File: src/rtl/debouncer_pkg.sv
// ---------------------------------------------------------------------------
// debouncer_pkg
// Shared types and helpers for the per-bit debounce filter.
//   debounce_state_t   : per-channel FSM state (STABLE / COUNTING)
//   debounce_cnt_width : width of a counter that can hold 0..cycles
// ---------------------------------------------------------------------------
package debouncer_pkg;

    typedef enum logic {
        DB_STABLE   = 1'b0,
        DB_COUNTING = 1'b1
    } debounce_state_t;

    // Wide enough to count up to 'cycles' without wrapping.
    function automatic int debounce_cnt_width(input int cycles);
        return $clog2(cycles + 1);
    endfunction

endpackage

File: src/rtl/debounce_channel.sv
// ---------------------------------------------------------------------------
// debounce_channel
// Single-bit debounce filter: the output level follows the input only after
// the input has held the opposite level for DEBOUNCE_CYCLES consecutive clocks.
// Optional macro DEBOUNCER_EDGE_EN builds registered rise/fall pulses;
// without it o_rise/o_fall are tied low and no edge flops exist.
// Ports:
//   clk         : system clock
//   n_rst       : asynchronous active-low reset
//   i_sync_data : synchronized (not debounced) input bit
//   o_data      : debounced level
//   o_busy      : 1 while a candidate change is being qualified
//   o_rise      : 1-cycle pulse when o_data goes 0->1
//   o_fall      : 1-cycle pulse when o_data goes 1->0
// ---------------------------------------------------------------------------
module debounce_channel
    import debouncer_pkg::*;
#(
    parameter int   DEBOUNCE_CYCLES = 16,
    parameter logic RESET_VAL       = 1'b0
) (
    input  logic clk,
    input  logic n_rst,
    input  logic i_sync_data,
    output logic o_data,
    output logic o_busy,
    output logic o_rise,
    output logic o_fall
);

    localparam int             CNT_W    = debounce_cnt_width(DEBOUNCE_CYCLES);
    localparam logic [CNT_W-1:0] CNT_ZERO = {CNT_W{1'b0}};
    localparam logic [CNT_W-1:0] CNT_ONE  = CNT_W'(1);
    // Count value at which the next differing sample is the accepting one.
    localparam logic [CNT_W-1:0] CNT_LAST = CNT_W'(DEBOUNCE_CYCLES - 1);

    debounce_state_t  r_state;
    logic [CNT_W-1:0] r_cnt;
    logic             r_data;
    logic             r_busy;

    debounce_state_t  w_state_nxt;
    logic [CNT_W-1:0] w_cnt_nxt;
    logic             w_data_nxt;
    logic             w_differs;

    assign w_differs = i_sync_data ^ r_data;

    // Next-state, counter and accepted-level decode.
    always_comb begin
        w_state_nxt = r_state;
        w_cnt_nxt   = CNT_ZERO;
        w_data_nxt  = r_data;
        case (r_state)
            DB_STABLE: begin
                if (w_differs) begin
                    if (DEBOUNCE_CYCLES == 1) begin
                        // A single differing sample is already enough.
                        w_data_nxt  = i_sync_data;
                        w_state_nxt = DB_STABLE;
                    end else begin
                        w_state_nxt = DB_COUNTING;
                        w_cnt_nxt   = CNT_ONE;
                    end
                end else begin
                    w_state_nxt = DB_STABLE;
                end
            end
            DB_COUNTING: begin
                if (!w_differs) begin
                    // Bounce back to the held level: discard the partial count.
                    w_state_nxt = DB_STABLE;
                end else if (r_cnt == CNT_LAST) begin
                    w_data_nxt  = i_sync_data;
                    w_state_nxt = DB_STABLE;
                end else begin
                    w_cnt_nxt   = r_cnt + CNT_ONE;
                end
            end
            default: begin
                w_state_nxt = DB_STABLE;
            end
        endcase
    end

    // State, counter, level and busy registers.
    always_ff @(posedge clk or negedge n_rst) begin
        if (!n_rst) begin
            r_state <= DB_STABLE;
            r_cnt   <= CNT_ZERO;
            r_data  <= RESET_VAL;
            r_busy  <= 1'b0;
        end else begin
            r_state <= w_state_nxt;
            r_cnt   <= w_cnt_nxt;
            r_data  <= w_data_nxt;
            r_busy  <= (w_state_nxt == DB_COUNTING);
        end
    end

    assign o_data = r_data;
    assign o_busy = r_busy;

`ifdef DEBOUNCER_EDGE_EN
    logic r_rise;
    logic r_fall;

    // Edge pulses land in the same cycle the new level appears on o_data.
    always_ff @(posedge clk or negedge n_rst) begin
        if (!n_rst) begin
            r_rise <= 1'b0;
            r_fall <= 1'b0;
        end else begin
            r_rise <= w_data_nxt & ~r_data;
            r_fall <= ~w_data_nxt & r_data;
        end
    end

    assign o_rise = r_rise;
    assign o_fall = r_fall;
`else
    assign o_rise = 1'b0;
    assign o_fall = 1'b0;
`endif

endmodule

File: src/rtl/debouncer.sv
// ---------------------------------------------------------------------------
// debouncer
// DATA_WIDTH independent debounce channels for inputs already synchronized
// into the clk domain. Optional macro DEBOUNCER_EDGE_EN enables o_rise/o_fall;
// when undefined those ports stay present and read 0.
// Ports:
//   clk         : system clock
//   n_rst       : asynchronous active-low reset
//   i_sync_data : synchronized (not debounced) inputs
//   o_data      : debounced levels
//   o_busy      : per bit, 1 while that channel qualifies a change
//   o_rise      : per bit, 1-cycle pulse on accepted 0->1
//   o_fall      : per bit, 1-cycle pulse on accepted 1->0
// ---------------------------------------------------------------------------
module debouncer
    import debouncer_pkg::*;
#(
    parameter int                    DATA_WIDTH      = 1,
    parameter int                    DEBOUNCE_CYCLES = 16,
    parameter logic [DATA_WIDTH-1:0] RESET_VAL       = {DATA_WIDTH{1'b0}}
) (
    input  logic                  clk,
    input  logic                  n_rst,
    input  logic [DATA_WIDTH-1:0] i_sync_data,
    output logic [DATA_WIDTH-1:0] o_data,
    output logic [DATA_WIDTH-1:0] o_busy,
    output logic [DATA_WIDTH-1:0] o_rise,
    output logic [DATA_WIDTH-1:0] o_fall
);

    for (genvar g = 0; g < DATA_WIDTH; g++) begin : g_ch
        debounce_channel #(
            .DEBOUNCE_CYCLES (DEBOUNCE_CYCLES),
            .RESET_VAL       (RESET_VAL[g])
        ) u_channel (
            .clk         (clk),
            .n_rst       (n_rst),
            .i_sync_data (i_sync_data[g]),
            .o_data      (o_data[g]),
            .o_busy      (o_busy[g]),
            .o_rise      (o_rise[g]),
            .o_fall      (o_fall[g])
        );
    end

endmodule

File: config.mk
export PLATFORM = ihp-sg13g2
export DESIGN_NAME = debouncer
export DESIGN_NICKNAME = d
export VERILOG_FILES = /design/src/rtl/debouncer_pkg.sv /design/src/rtl/debounce_channel.sv /design/src/rtl/debouncer.sv
export SDC_FILE = /design/constraint.sdc
export NUM_CORES = 1
export LEC_CHECK = 0
export BUFFER_PORTS_ARGS = -buffer_cell sg13g2_buf_2
export CAP_MARGIN = 20
export CELL_PAD_IN_SITES_DETAIL_PLACEMENT = 2
export CELL_PAD_IN_SITES_GLOBAL_PLACEMENT = 2
export CORE_AREA = 17 17 80 83
export CTS_CLUSTER_SIZE = 4
export DETAILED_ROUTE_END_ITERATION = 8
export DIE_AREA = 0 0 97 100
export GPL_TIMING_DRIVEN = 1
export PLACE_DENSITY = 0.42
export SETUP_SLACK_MARGIN = 0.05
export SLEW_MARGIN = 30
export SYNTH_ARGS = -nofsm -noshare
export SYNTH_HDL_FRONTEND = slang
export SYNTH_SLANG_ARGS = --single-unit
export TNS_END_PERCENT = 30
File: constraint.sdc
create_clock -name clk -period 1.1 [get_ports clk]
set_input_delay 0.165 -clock clk [delete_from_list [all_inputs] [get_ports clk]]
set_output_delay 0.165 -clock clk [all_outputs]
set_load 0.01 [all_outputs]
==> reports/results.ini, run 1 <==
[worst_hold_path]
holdPathStages=2
hold_start=i_sync_data
min_to=g_ch[0].u_channel.o_data
hp-class=in2reg

[sta]
finalClockSkew_ns=0.00351
tightest_slew_ns=0.147
maxSlewViolCount=0
setup_tns_ns=0
period_needed_ns=0.847
fmax_ghz=1.18
setup_viol=0
rsz0062_at_grt=no
maxSlewHeadroom_pct=94.1
drv_fanout=0
hold_slack_ns=0.221
hold_violations=0
period_share_pct=77.0

[pwr]
p_sw_uw=70.8
p_seq_share_pct=73.2
power.share.combinational_pct=3.6
power_density_mw_per_mm2=787
ir_worst_vdd_uv=2670
clock_power_share_pct=23.1
internal_power_uw=412
cellLeakagePower_uw=0.197
netSwitchingFraction_pct=14.7

[final_layout]
area_growth_pct=11.2
final_nets=39
drive_above_1_share_pct=22.9
fill_cells=285
diodes=0

[die]
initial_core_util_pct=14.6
die_h_microns=100
die_area_sq_mm=0.00970
rows=16
core_area_sq_mm=0.00377
taps=0
die_w_microns=97
ios=7

[placement]
hpwl_microns=756
io_buffers=4
gp_congestion=0.504

[yosys]
synth_common_cells=dfrbpq_1 (7), nor2_1 (5)
yosys_warnings=1
synth_ff_type=dfrbpq_1
synth_seq_cells=7
yosysUniqueCellTypes=14
synthTopCellsByArea=dfrbpq_1 (62%), nor2_1 (6.6%), xnor2_1 (5.3%), xor2_1 (5.3%), mux2_1 (3.3%)
synth_top_area_cell=dfrbpq_1
avgSynthCellArea_sq_um=19.7
synth_top_area_share_pct=62.2
synth.most_common_cell=dfrbpq_1
yosysSeqAreaShare_pct=62.2
syn_area_sq_um=552
synth_cells=28

[detailed_routing]
routedLengthmetal2_microns=435
via_count=182
highest_layer=Metal3
wire_per_inst_microns=25.5
drc_errors=0
wl_metal4_microns=0
routed_via_density=5.20
drt_iter0_markers=21
drtPass1Iterations=2
antenna_left=0
metal3_length_microns=459
wirelength_microns=894

[clock_tree]
insertion_delay_ns=0.15
cts-resized-gates=0
numCtsBuffers=3
cts_root_buf=buf_2
cts_hold_buf=0
path_clk_slew_ns=0.05
postCtsSetupRepairBufs=0
cts_tree=done
h-tree-depth=1
cts.path.max_buffers=2
cts.sinks=7

[global_routing]
grt_pass1_wl_microns=1440
grt_overflow=0
antenna_found_initial=0
grt_pass1_vias=219
grt_max_degree=8
grt_usage_pct=1.55

[critical_path]
worstPathMaxFanout=5
rr_startpoint=g_ch[0].u_channel.r_cnt[0]
r2r_cells=3
cp.required_ns=1.14
r2r_slack_ns=0.25
r2r-end=g_ch[0].u_channel.o_data
crit_type=reg2reg
end_kind=flop
startpoint_type=flop
critPathArrivalTime_ns=0.88

[outcome]
status=finished, final reports clean

[run]
drv_cap=0

cell usage in the layout (no fill, tap or decap):
| cell type | netlist | layout |
|---|---|---|
| xor2_1 | 2 | 2 |
| nand2b_1 | 1 | 1 |
| mux2_1 | 1 | 1 |
| inv_1 | 1 | 2 |
| nand4_1 | 1 | 1 |
| xnor2_1 | 2 | 2 |
| a21oi_1 | 1 | 1 |
| buf_2 | 0 | 7 |
| dfrbpq_1 | 7 | 7 |
| tielo | 1 | 2 |
| nor3_2 | 1 | 1 |
| nand2_1 | 2 | 2 |
| nor2_1 | 5 | 5 |
| nand3_1 | 1 | 1 |
worst max-delay path by stage:
stage / start / to / slack, ns / cells past startpoint
floorplan: g_ch[0].u_channel.r_cnt[0] / g_ch[0].u_channel.o_data / 0.34 / 3
global placement: g_ch[0].u_channel.r_cnt[0] / g_ch[0].u_channel.o_data / 0.23 / 3
detailed placement: g_ch[0].u_channel.r_cnt[0] / g_ch[0].u_channel.o_data / 0.24 / 3
CTS: g_ch[0].u_channel.r_cnt[0] / g_ch[0].u_channel.o_data / 0.22 / 3
global route: g_ch[0].u_channel.r_cnt[0] / g_ch[0].u_channel.o_data / 0.18 / 3
finish: g_ch[0].u_channel.r_cnt[0] / g_ch[0].u_channel.o_data / 0.25 / 3
power groups by stage:
stage | registers, uW | clock network, uW | logic (uW)
CTS | 353 | 114 | 17.3
floorplan | 357 | 0 | 9.74
global placement | 357 | 0 | 16.8
detailed placement | 358 | 0 | 17.3
global route | 353 | 124 | 19.9
finish | 354 | 112 | 17.5
worst max-delay path, cell delays in order, from the launching register on:
cell and delay [ns]:
dfrbpq_1 0.24, nand4_1 0.19, nor3_2 0.13, mux2_1 0.18
cell type report:
class	count	area, sq um	share of cell area, %
flip-flops and latches	7	343	55.9
tie cells	2	14.5	2.37
inverters	1	5.44	0.888
multi-input cells	17	181	29.6
repair buffers	4	36.3	5.92
clock inverters	1	5.44	0.888
clock buffers	3	27.2	4.44
per-layer routing:
layer | up-vias | GRT usage (%)
Metal5 | - | 0
Metal4 | 0 | 0
Metal3 | 0 | 2.77
Metal2 | 76 | 3.52
Metal1 | 106 | -
logic make-up after synthesis:
group	synth area share [%]
and+or+nand+nor	17.4
DFF	62.2
xor gates and xnor gates	10.5
buffers and inverters	3.62
AOI/OAI and AO/OA	1.64
muxes	3.29
other	1.32
per-stage QoR:
stage                     setup WS [ns]  instance area [sq um]  util, %  cells  total power [uW]
after floorplan                   0.336                    559        -     29               367
after global placement            0.234                    581     15.4     31               374
after detailed placement          0.238                    581     15.4     31               375
after CTS                         0.225                    613     16.3     35               484
after global routing              0.175                    613     16.3     35               497
final                             0.253                    613     16.3     35               483
state kept, by name, indices dropped and copies added, names as in the netlist:
signal	cells
g_ch.u_channel.r_cnt	5
g_ch.u_channel.r_state	1
g_ch.u_channel.o_data	1
Power figures use the tool's default switching activity.
==> run 2: changes to the inputs <==
==> constraint.sdc (replaced) <==
create_clock -name clk -period 0.8 [get_ports clk]
set_input_delay 0.12 -clock clk [delete_from_list [all_inputs] [get_ports clk]]
set_output_delay 0.12 -clock clk [all_outputs]
set_load 0.01 [all_outputs]
==> reports/results.ini, run 2 (synthesized netlist as in run 1, its figures left out) <==
[sta]
hold_violations=0  ; unchanged
maxSlewViolCount=0  ; unchanged
period_needed_ns=0.815  ; -0.0313 ns
rsz0062_at_grt=yes
fmax_ghz=1.23  ; +3.8%
setup_viol=1  ; +1
maxSlewHeadroom_pct=92.9  ; -1.2 points
fin_ws_ns=-0.0155  ; -0.269 ns
drv_fanout=0  ; unchanged
tightest_slew_ns=0.178  ; +0.0309 ns
finalClockSkew_ns=0.00245  ; -0.00106 ns
hold_slack_ns=0.185  ; -0.0359 ns
period_share_pct=102  ; +25 points

[global_routing]
grt_pass1_wl_microns=1580  ; +10%
grt_max_degree=8  ; unchanged
antenna_found_initial=0  ; unchanged
grt_pass1_vias=270  ; +23%
grt_overflow=0  ; unchanged
grt_usage_pct=1.81  ; +0.26 points

[die]
die_h_microns=100  ; unchanged
rows=16  ; unchanged
initial_core_util_pct=14.6  ; unchanged
ios=7  ; unchanged
die_area_sq_mm=0.00970  ; unchanged
core_area_sq_mm=0.00377  ; unchanged
die_w_microns=97  ; unchanged
taps=0  ; unchanged

[clock_tree]
cts_root_buf=buf_2
cts.path.max_buffers=2  ; unchanged
insertion_delay_ns=0.15  ; about the same
cts_tree=done
numCtsBuffers=3  ; unchanged
cts.sinks=7  ; unchanged
h-tree-depth=1  ; unchanged
path_clk_slew_ns=0.05  ; about the same

[final_layout]
area_growth_pct=20.1
largest_reg_flops=5  ; unchanged
diodes=0  ; unchanged
final_nets=44  ; +13%
mostFrequentLayoutCells=buf_2 (8), dfrbpq_1 (6), nor2_1 (5)
drive_above_1_share_pct=30.0  ; +7.1 points
fill_cells=285  ; unchanged
final_common_cell=buf_2
top_register=g_ch.u_channel.r_cnt

[pwr]
power_density_mw_per_mm2=1010  ; +29%
netSwitchingFraction_pct=15.0  ; +0.38 points
power.share.combinational_pct=4.6  ; +1.0 points
internal_power_uw=569  ; +38%
clock_power_share_pct=23.4  ; +0.3 points
p_sw_uw=101  ; +42%
cellLeakagePower_uw=0.193  ; -2.2%
p_seq_share_pct=72.0  ; -1.2 points
ir_worst_vdd_uv=2270  ; -15%

[critical_path]
r2r-end=g_ch[0].u_channel.o_data
r2r_slack_ns=-0.02  ; -0.27 ns
crit_type=reg2reg
startpoint_type=flop
r2r_cells=3  ; unchanged
rr_startpoint=g_ch[0].u_channel.r_cnt[3]
timing.critical_path.to=g_ch[0].u_channel.o_data
end_kind=flop
cp-startpoint=g_ch[0].u_channel.r_cnt[3]
cp.required_ns=0.84  ; -0.30 ns
worstPathMaxFanout=2  ; -3
critPathArrivalTime_ns=0.85  ; -0.03 ns

[detailed_routing]
drt_iter0_markers=2  ; -90%
antenna_left=0  ; unchanged
wirelength_microns=988  ; +11%
wire_per_inst_microns=24.7  ; -3.3%
drc_errors=0  ; unchanged
via_count=217  ; +19%
routed_via_density=5.43  ; +4.3%
drtPass1Iterations=2  ; unchanged

[placement]
io_buffers=4  ; unchanged
gp_congestion=0.498  ; -1.1%
pre_cts_ws_ns=0.00311  ; -0.234 ns
hpwl_microns=713  ; -5.7%

[outcome]
status=complete, but fails checks
violations=setup timing

[worst_hold_path]
hp-class=in2reg

[run]
drv_cap=0  ; unchanged

==> run 2: cell types whose count changed in the layout (fill, tap and decap cells not counted), sizes merged <==
cell | before | now
buf | 7 | 12
==> run 2: stage by stage <==
step / total power (uW) / std cells / TNS (ns) / utilization [%] / cell area, sq um
floorplan: 504 / 29 / 0 / - / 559
global placement: 518 / 34 / 0 / 16.0 / 602
detailed placement: 518 / 34 / 0 / 16.0 / 602
CTS: 674 / 39 / 0 / 17.0 / 642
global route: 697 / 40 / -0.0770 / 17.5 / 662
finish: 670 / 40 / -0.0155 / 17.5 / 662
==> run 2: area by class of cell <==
class / instances / area (sq um) / share of cell area [%]
tie: 2 / 14.5 / 2.19
timing repair buffer: 9 / 74.4 / 11.2
inverter: 1 / 5.44 / 0.822
clock inverter: 1 / 5.44 / 0.822
sequential: 7 / 345 / 52.1
multi-input combinational: 17 / 191 / 28.8
clock buffer: 3 / 27.2 / 4.11
==> run 2: repair_timing <==
action / CTS / global route
hold buffers: 0 / 0
endpoints found under the setup margin: 1 / 5
setup buffers: 1 / 1
resized for setup: 0 / 4
hold endpoints to repair: 0 / 0
pin swaps: 1 / 1
==> run 2: how the worst min path moves through the flow <==
stage	endpoint	slack, ns	from	depth (start not counted)
floorplan	g_ch[0].u_channel.o_data	0.22	n_rst	0
global placement	g_ch[0].u_channel.r_cnt[4]	0.29	g_ch[0].u_channel.r_cnt[4]	2
detailed placement	g_ch[0].u_channel.r_cnt[4]	0.28	g_ch[0].u_channel.r_cnt[4]	2
CTS	g_ch[0].u_channel.o_data	0.18	i_sync_data	2
global route	g_ch[0].u_channel.o_data	0.18	i_sync_data	2
finish	g_ch[0].u_channel.o_data	0.19	i_sync_data	2
==> run 2: metal layers <==
metal | vias up | routed length, microns | track usage, % | part of all wire [%]
Metal5 | - | 0 | 0 | 0
Metal4 | 0 | 2 | 0 | 0.20
Metal3 | 2 | 464 | 3.04 | 47
Metal2 | 100 | 521 | 4.37 | 53
Metal1 | 115 | - | - | -
==> run 2: critical path: stages, from the launching register on <==
cell and delay, ns:
dfrbpq_2 0.20, nand4_1 0.19, nor3_2 0.13, mux2_1 0.19
==> run 2: power groups by stage <==
stage	clock (uW)	combinational, uW	sequential, uW
after floorplan	0	13.4	491
after global placement	0	29.3	489
after detailed placement	0	29.7	488
after CTS	162	30.0	482
after global routing	180	35.0	482
final	157	30.8	483
